$ cat config.mk
export PLATFORM = asap7
export DESIGN_NAME = symbol_mapper
export DESIGN_NICKNAME = d
export VERILOG_FILES = /design/src/rtl/symbol_mapper.sv
export SDC_FILE = /design/constraint.sdc
export NUM_CORES = 1
export LEC_CHECK = 0
export ABC_AREA = 1
export BUFFER_PORTS_ARGS = -buffer_cell BUFx2_ASAP7_75t_R
export CAP_MARGIN = 20
export CORE_ASPECT_RATIO = 2
export CORE_MARGIN = 1.5
export CORE_UTILIZATION = 46
export CORNER = BC
export DETAILED_ROUTE_END_ITERATION = 8
export PLACE_DENSITY = 0.78
export REMOVE_ABC_BUFFERS = 1
export SLEW_MARGIN = 30
export SYNTH_ARGS = -nofsm -noshare
export SYNTH_HDL_FRONTEND = slang
export SYNTH_SLANG_ARGS = --single-unit
$ cat constraint.sdc
# times in ps, capacitances in fF
create_clock -name clk -period 170 [get_ports clk]
set_input_delay 17 -clock clk [delete_from_list [all_inputs] [get_ports clk]]
set_output_delay 17 -clock clk [all_outputs]
set_load 5 [all_outputs]
$ cat src/rtl/symbol_mapper.sv
// rtl/symbol_mapper.sv - byte-to-QPSK/16QAM symbol mapper with valid/ready handshake on both sides
module symbol_mapper #(
    parameter int AMP1 = 10000,
    parameter int AMP3 = 30000
) (
    input  logic               clk,
    input  logic               rst_n,
    input  logic [3:0]         mod_type,
    input  logic [7:0]         in_byte,
    input  logic               in_last,
    input  logic               in_valid,
    output logic               in_ready,
    output logic signed [15:0] sym_re,
    output logic signed [15:0] sym_im,
    output logic               sym_last,
    output logic               sym_valid,
    input  logic               sym_ready,
    output logic               err_mod
);

    typedef enum logic {IDLE, SEND} state_t;

    localparam logic signed [15:0] POS1 = 16'(AMP1);
    localparam logic signed [15:0] NEG1 = 16'(-AMP1);
    localparam logic signed [15:0] POS3 = 16'(AMP3);
    localparam logic signed [15:0] NEG3 = 16'(-AMP3);

    state_t     state, state_nx;
    logic [7:0] shreg, shreg_nx;
    logic       mode_q, mode_nx;
    logic       last_q, last_nx;
    logic [2:0] cnt, cnt_nx;
    logic       err_q, err_nx;

    logic       accept;
    logic       xfer;
    logic       supported;

    function automatic logic signed [15:0] qam_level(input logic [1:0] b);
        case (b)
            2'b00:   return NEG3;
            2'b01:   return NEG1;
            2'b10:   return POS1;
            default: return POS3;
        endcase
    endfunction

    assign sym_valid = (state == SEND);
    assign xfer      = sym_valid && sym_ready;
    assign in_ready  = (state == IDLE) || (xfer && cnt == 3'd1);
    assign accept    = in_valid && in_ready;
    assign supported = (mod_type == 4'd0) || (mod_type == 4'd1);
    assign sym_last  = sym_valid && last_q && (cnt == 3'd1);
    assign err_mod   = err_q;

    // Symbol is decoded straight from the top of the shift register, so it holds under backpressure.
    always_comb begin
        sym_re = '0;
        sym_im = '0;
        if (state == SEND) begin
            if (mode_q) begin
                sym_re = qam_level(shreg[7:6]);
                sym_im = qam_level(shreg[5:4]);
            end else begin
                sym_re = shreg[7] ? NEG1 : POS1;
                sym_im = shreg[6] ? NEG1 : POS1;
            end
        end
    end

    always_comb begin
        state_nx = state;
        shreg_nx = shreg;
        mode_nx  = mode_q;
        last_nx  = last_q;
        cnt_nx   = cnt;
        err_nx   = 1'b0;
        if (xfer) begin
            shreg_nx = mode_q ? (shreg << 4) : (shreg << 2);
            cnt_nx   = cnt - 3'd1;
            if (cnt == 3'd1)
                state_nx = IDLE;
        end
        // A new byte taken alongside the final symbol overrides the drain so there is no bubble.
        if (accept) begin
            if (supported) begin
                state_nx = SEND;
                shreg_nx = in_byte;
                mode_nx  = mod_type[0];
                last_nx  = in_last;
                cnt_nx   = mod_type[0] ? 3'd2 : 3'd4;
            end else begin
                err_nx = 1'b1;
            end
        end
    end

    always_ff @(posedge clk or negedge rst_n) begin
        if (!rst_n) begin
            state  <= IDLE;
            shreg  <= '0;
            mode_q <= 1'b0;
            last_q <= 1'b0;
            cnt    <= '0;
            err_q  <= 1'b0;
        end else begin
            state  <= state_nx;
            shreg  <= shreg_nx;
            mode_q <= mode_nx;
            last_q <= last_nx;
            cnt    <= cnt_nx;
            err_q  <= err_nx;
        end
    end

endmodule

==> insert_results.sql, run 1 <==
INSERT INTO impl_metrics (metric_group, metric, value, unit) VALUES
('drt', 'detail_route.drc_violations', '0', ''),
('die', 'placement_rows', '32', ''),
('finish', 'insertedDiodeCount', '0', ''),
('pwr', 'total_leakage_power', '14.98', 'nW'),
('timing', 'worst_slew_margin_rel', '82.01', '%'),
('worst_setup_path', 'cp_max_fo', '5', ''),
('drt', 'routed_wire_length_per_instance', '1.500', 'um'),
('pwr', 'cell_internal_pwr', '711.4', 'uW'),
('timing', 'fmaxAchievable', '5.390', 'GHz'),
('outcome', 'violated_checks', 'setup timing', ''),
('die', 'overall_die_area', '89.19', 'um2'),
('synth', 'synth-seq-cells', '15', ''),
('min_path', 'worst_hold_path_class', 'input pin to register', ''),
('pwr', 'comb_power_share', '76.2', '%'),
('synth', 'synth_top_area_cell', 'DFFASRHQNx1_ASAP7_75t_R', ''),
('timing', 'tns', '-346.0', 'ps'),
('die', 'die_width', '7.470', 'um'),
('pwr', 'seqPwrFrac', '18.3', '%'),
('worst_setup_path', 'critPathRequiredTime', '153', 'ps'),
('timing', 'tightest_pin_transition', '57.56', 'ps'),
('finish', 'layout-drive-gt1-share', '42.54', '%'),
('synth', 'syn_inst', '157', ''),
('job', 'cap_violations', '0', ''),
('timing', 'fin_worst_skew', '2.271', 'ps'),
('cts', 'clkLatencyLatePin', '32', 'ps'),
('synth', 'synth.distinct_cells', '25', ''),
('drt', 'detailroute.via_count', '1425', ''),
('timing', 'final_critical_path_setup_slack', '-15.53', 'ps'),
('finish', 'filler_free_cell_count_of_the_finished_design', '292', ''),
('worst_setup_path', 'crit_path_top_delay_cell', 'DFFASRHQNx1_ASAP7_75t_R', ''),
('die', 'chip_height', '11.94', 'um'),
('placed_design', 'place_hpwl', '347.4', 'um'),
('pwr', 'switching_pwr', '676.1', 'uW'),
('finish', 'flow.area_growth_from_synthesis', '45.21', '%'),
('cts', 'cts-buffers-inserted', '3', ''),
('cts', 'clkSinkCount', '15', ''),
('cts', 'cts-htree-levels', '1', ''),
('synth', 'synthesis.area', '18.39', 'um2'),
('worst_setup_path', 'arrival', '169', 'ps'),
('drt', 'postRouteAntennaNets', '0', ''),
('timing', 'finalHoldViolations', '0', ''),
('finish', 'design.final.nets', '246', ''),
('synth', 'area_share_of_the_leading_cell_type_in_the_synthesized_netlist', '30.93', '%'),
('synth', 'synthTopCellsByArea', 'DFFASRHQNx1_ASAP7_75t_R 31%, NAND2x1_ASAP7_75t_R 11%, BUFx2_ASAP7_75t_R 10%, NOR2x1_ASAP7_75t_R 8.1%, NOR3x1_ASAP7_75t_R 6.1%', ''),
('pwr', 'fin_total_pwr', '1.388', 'mW'),
('drt', 'wirelength_m2', '133', 'um'),
('finish', 'layout.cell_area.non_filler', '26.70', 'um2'),
('global_route', 'wire_length_of_the_first_global_routing_pass', '686', 'um'),
('worst_setup_path', 'worst_path_largest_cell_delay', '51', 'ps'),
('drt', 'dr_wl_m3', '244', 'um'),
('pwr', 'power_switching_share', '48.73', '%'),
('timing', 'unrepaired_setup_endpoints_after_global_routing', 'yes', ''),
('pwr', 'p_clk_share', '5.5', '%'),
('global_route', 'number_of_global_route_vias_before_repair', '1475', ''),
('worst_setup_path', 'critical_path.n_buffers_inverters', '2', ''),
('pwr', 'pwr_density_cell', '51970', 'mW/mm2'),
('drt', 'routed-wl-m4', '37', 'um'),
('timing', 'layout_min_cycle_time', '185.5', 'ps'),
('worst_setup_path', 'critPathTopFamily', 'flip-flops', ''),
('timing', 'finalSetupViolCount', '35', ''),
('timing', 'timing.final.crit_share', '109.1', '%'),
('die', 'io_pins', '53', ''),
('global_route', 'grt_overflow', '0', ''),
('drt', 'drt_first_pass_iters', '3', ''),
('outcome', 'run_status', 'finished with violations', ''),
('cts', 'cts_tree', 'done', ''),
('worst_setup_path', 'endpoint_kind', 'primary output', ''),
('drt', 'first_iter_violations', '14', ''),
('placed_design', 'dpl_cell_area', '23.30', 'um2'),
('cts', 'cts_buffer_depth', '2', ''),
('placed_design', 'gp_congestion', '0.5512', '');
worst reg2reg max path, stage delays in order, from the launching register on:
cell	delay [ps]
DFFASRHQNx1_ASAP7_75t_R	53
NAND2x2_ASAP7_75t_R	16
NOR2x1_ASAP7_75t_R	13
NAND2x1_ASAP7_75t_R	15
BUFx3_ASAP7_75t_R	15
AOI21x1_ASAP7_75t_R	11
AOI21x1_ASAP7_75t_R	26
NAND2x1_ASAP7_75t_R	14
NAND2x1_ASAP7_75t_R	10
synth_stat cells, drive strengths merged:
master and number:
BUF 29, NAND2 27, INV 20, NOR2 18, DFFASRHQN 15, AO21 11, AOI21 9, NOR3 7
OAI21 7, AND2 4, AND3 2, OR4 2, XOR2 2, OR3 1, TIEHI 1, TIELO 1
XNOR2 1
cells by family (layout without fill, tap and decap cells):
logic type | after synthesis | count (layout) | synth area share (%)
AND/OR/NAND/NOR | 61 | 61 | 33.23
buffers and inverters | 49 | 99 | 17.29
AO/OA/AOI/OAI | 27 | 27 | 15.46
flip-flops | 15 | 15 | 30.93
XOR/XNOR | 3 | 3 | 2.617
other | 2 | 23 | 0.4758
worst paths after layout:
kind	start	end	slack [ps]	cells after the start
worst max-delay path	mode_q	sym_re[15]	-16	4
worst min-delay path	mod_type[0]	mode_q	1	3
worst max register to register	cnt[2]	shreg[2]	-14	8
worst min register to register	last_q	last_q	39	1
min in group asynchronous	rst_n	shreg[6]	5	3
max in group asynchronous	rst_n	shreg[2]	127	4
state kept, by name, summed over array words and instances, names as in the netlist:
name	count
shreg	8
cnt	3
err_mod	1
last_q	1
mode_q	1
sym_valid	1
metrics by stage:
stage               util [%]  worst slack, ps  hold WS [ps]
finish                 69.78           -15.53         1.445
global route           69.78           -21.12        0.6677
CTS                    67.34           -11.48        0.9874
detailed placement     60.90           0.2013         22.90
global placement       60.90            2.230         22.91
floorplan                  -           -91.25       0.09650
layer usage:
metal / track usage (%) / part of all wire, %
M5: 2.662 / 5.0
M7: 0 / 0
M4: 2.215 / 8.4
M3: 15.09 / 56
M2: 9.697 / 30
M6: 0 / 0
layout by cell type (no fill, tap or decap):
master,count
XOR2x2_ASAP7_75t_R,2
NAND2x2_ASAP7_75t_R,3
BUFx2_ASAP7_75t_R,30
INVx1_ASAP7_75t_R,16
BUFx6f_ASAP7_75t_R,17
NOR2x2_ASAP7_75t_R,2
AOI21x1_ASAP7_75t_R,9
OAI21x1_ASAP7_75t_R,7
AND2x2_ASAP7_75t_R,2
INVx2_ASAP7_75t_R,3
AND2x4_ASAP7_75t_R,2
NOR2x1_ASAP7_75t_R,16
INVx4_ASAP7_75t_R,1
TIEHIx1_ASAP7_75t_R,15
TIELOx1_ASAP7_75t_R,8
BUFx3_ASAP7_75t_R,29
BUFx4f_ASAP7_75t_R,3
AO21x2_ASAP7_75t_R,2
OR4x1_ASAP7_75t_R,2
NAND2x1_ASAP7_75t_R,24
NOR3x1_ASAP7_75t_R,7
AND3x1_ASAP7_75t_R,2
OR3x1_ASAP7_75t_R,1
XNOR2x2_ASAP7_75t_R,1
AO21x1_ASAP7_75t_R,9
DFFASRHQNx1_ASAP7_75t_R,15
cell type report:
type	instances	area, um2
Fill cell	200	11.56
Multi-Input combinational cell	91	9.623
Timing Repair Buffer	75	7.261
Sequential cell	15	5.686
Tap cell	64	1.866
Tie cell	23	1.006
Inverter	20	0.9623
Clock buffer	4	0.2916
power groups by stage:
| stage | registers [mW] | clock network, mW | logic [mW] |
|---|---|---|---|
| 2_1_floorplan | 0.279 | 0 | 0.569 |
| 3_3_place_gp | 0.262 | 0 | 0.829 |
| 3_5_place_dp | 0.263 | 0 | 0.834 |
| 4_1_cts | 0.251 | 0.0749 | 1.01 |
| 5_1_grt | 0.258 | 0.0787 | 1.10 |
| 6_report | 0.254 | 0.0757 | 1.06 |
timing repair:
item	in CTS	in global routing
endpoints found under the hold margin	18	0
gates cloned	0	0
hold buffers	6	0
gates resized for setup	43	17
setup buffers	9	4
setup endpoints to repair	33	38
pin swaps	12	12
No activity file was read; power rests on OpenSTA's default activity.
==> run 2: changes to the inputs <==
- PLACE_DENSITY: 0.78 -> 0.84
==> insert_results.sql, run 2 (synthesis gave the netlist of run 1 again) <==
INSERT INTO impl_metrics (metric_group, metric, value, unit) VALUES
('finish', 'layout-drive-gt1-share', '42.48', '%'),
('cts', 'cts_buffer_depth', '2', ''),
('placed_design', 'place_ws', '0.9071', 'ps'),
('timing', 'finalSetupViolCount', '30', ''),
('drt', 'detailroute.via_count', '1395', ''),
('outcome', 'run_status', 'finished with violations', ''),
('pwr', 'worst_ir_drop_vdd', '0.01703', 'V'),
('cts', 'cts_root_buf', 'BUFx2_ASAP7_75t_R', ''),
('timing', 'fin_worst_skew', '2.040', 'ps'),
('worst_setup_path', 'rrSetupSlack', '-9', 'ps'),
('timing', 'finalHoldViolations', '0', ''),
('die', 'die_width', '7.470', 'um'),
('finish', 'design.final.nets', '244', ''),
('die', 'placement_rows', '32', ''),
('worst_setup_path', 'worst-setup-path-type', 'register to primary output', ''),
('pwr', 'comb_power_share', '75.7', '%'),
('global_route', 'wire_length_of_the_first_global_routing_pass', '633', 'um'),
('drt', 'first_iter_violations', '23', ''),
('die', 'fp.coreArea', '38.26', 'um2'),
('placed_design', 'gp_congestion', '0.5318', ''),
('worst_setup_path', 'cp_max_fo', '5', ''),
('global_route', 'grt_overflow', '0', ''),
('finish', 'largest_reg_flops', '8', ''),
('pwr', 'fin_total_pwr', '1.353', 'mW'),
('min_path', 'worst_hold_path_class', 'input pin to asynchronous set/reset pin', ''),
('pwr', 'total_leakage_power', '14.79', 'nW'),
('die', 'chip_height', '11.94', 'um'),
('die', 'io_pins', '53', ''),
('global_route', 'grt_max_degree', '14', ''),
('cts', 'clkLatencyLatePin', '32', 'ps'),
('finish', 'reg_top3', 'shreg: 8 flops, cnt: 3 flops', ''),
('finish', 'mostFrequentLayoutCell', 'BUFx2_ASAP7_75t_R', ''),
('cts', 'cts_tree', 'done', ''),
('timing', 'unrepaired_setup_endpoints_after_global_routing', 'yes', ''),
('finish', 'layout.area.seq', '5.686', 'um2'),
('cts', 'cts-htree-levels', '1', ''),
('pwr', 'cell_internal_pwr', '691.5', 'uW'),
('global_route', 'number_of_global_route_vias_before_repair', '1399', ''),
('timing', 'tightest_pin_transition', '51.89', 'ps'),
('finish', 'flow.area_growth_from_synthesis', '43.94', '%'),
('pwr', 'seqPwrFrac', '18.8', '%'),
('die', 'initial_standard_cell_utilization_of_the_core', '48.06', '%'),
('drt', 'wirelength', '411', 'um'),
('timing', 'tns', '-275.6', 'ps'),
('worst_setup_path', 'arrival', '166', 'ps'),
('die', 'overall_die_area', '89.19', 'um2'),
('timing', 'maxSlewViolCount', '0', ''),
('pwr', 'pwr_density_cell', '51120', 'mW/mm2'),
('worst_setup_path', 'endpoint_kind', 'primary output', ''),
('timing', 'fmaxAchievable', '5.450', 'GHz'),
('finish', 'finish.utilization', '69.17', '%'),
('global_route', 'grtUsageTotal', '5.537', '%'),
('timing', 'layout_min_cycle_time', '183.5', 'ps'),
('timing', 'timing.final.crit_share', '107.9', '%'),
('timing', 'worst_slew_margin_rel', '83.78', '%'),
('finish', 'layout_common_cells', '31 x BUFx2_ASAP7_75t_R, 30 x BUFx3_ASAP7_75t_R, 22 x NAND2x1_ASAP7_75t_R', ''),
('worst_setup_path', 'critPathRequiredTime', '153', 'ps'),
('cts', 'cts-buffers-inserted', '3', ''),
('pwr', 'power_switching_share', '48.88', '%'),
('cts', 'cts.reportedPaths.clkPinSlew', '20', 'ps'),
('placed_design', 'place.port_buffers', '44', ''),
('worst_setup_path', 'startpoint_type', 'register', ''),
('drt', 'detail_route.drc_violations', '0', ''),
('finish', 'max_flop_register', 'shreg', ''),
('drt', 'routed_wire_length_per_instance', '1.417', 'um'),
('cts', 'clkSinkCount', '15', ''),
('drt', 'post_drt_via_cell_ratio', '4.810', ''),
('placed_design', 'place_hpwl', '331', 'um'),
('drt', 'drt_first_pass_iters', '2', ''),
('pwr', 'switching_pwr', '661.1', 'uW'),
('job', 'cap_violations', '0', ''),
('outcome', 'violated_checks', 'setup timing', ''),
('finish', 'fillCellCount', '204', ''),
('timing', 'hold_slack', '4.226', 'ps'),
('drt', 'postRouteAntennaNets', '0', ''),
('finish', 'insertedDiodeCount', '0', ''),
('pwr', 'p_clk_share', '5.5', '%'),
('timing', 'final_critical_path_setup_slack', '-13.48', 'ps'),
('finish', 'multi_input_area', '9.725', 'um2');
[run 2: power by group through the flow]
stage          logic [mW]  registers, mW  clock network, mW
5_1_grt              1.06          0.256             0.0808
4_1_cts             0.964          0.256             0.0761
3_5_place_dp        0.839          0.263                  0
6_report             1.02          0.254             0.0749
3_3_place_gp        0.834          0.261                  0
2_1_floorplan       0.569          0.279                  0
[run 2: timing repair]
action | CTS | global route
pin swaps | 19 | 7
hold endpoints to repair | 18 | 2
endpoints found under the setup margin | 33 | 37
setup buffers | 6 | 4
hold buffers | 6 | 1
gates cloned | 0 | 1
gates resized for setup | 33 | 22
[run 2: per-stage QoR]
stage / instances / area [um2]
detailed placement: 268 / 23.27
finish: 290 / 26.46
global placement: 268 / 23.27
CTS: 284 / 25.24
floorplan: 149 / 17.06
global route: 290 / 26.46
[run 2: final timing paths]
| path | from | endpoint | cells past startpoint |
|---|---|---|---|
| setup / recovery | mode_q | sym_re[5] | 5 |
| max in group asynchronous | rst_n | shreg[1] | 4 |
| hold / removal | rst_n | shreg[3] | 3 |
| hold reg to reg | last_q | last_q | 1 |
| min in group clk | in_byte[1] | shreg[1] | 4 |
| setup reg to reg | cnt[1] | shreg[3] | 9 |
[run 2: final cells by class]
type	count	share of cell area (%)
multi-input combinational	91	36.75
timing repair buffer	73	26.17
clock buffer	4	1.102
sequential	15	21.49
tie	23	3.802
tap	64	7.052
inverter	20	3.636
[run 2: critical path: stages (launching register included)]
cell,delay [ps]
DFFASRHQNx1_ASAP7_75t_R,50
BUFx6f_ASAP7_75t_R,17
NOR2x1_ASAP7_75t_R,8
AO21x1_ASAP7_75t_R,20
AND2x2_ASAP7_75t_R,20
BUFx3_ASAP7_75t_R,18
[run 2: per-layer routing]
layer / track usage (%) / routed length [um] / vias to the layer above
M2: 9.483 / 125 / 713
M5: 3.223 / 31 / 0
M4: 1.447 / 36 / 20
M6: 0 / 0 / 0
M1: - / - / 575
M3: 12.63 / 217 / 87
M7: 0 / 0 / -
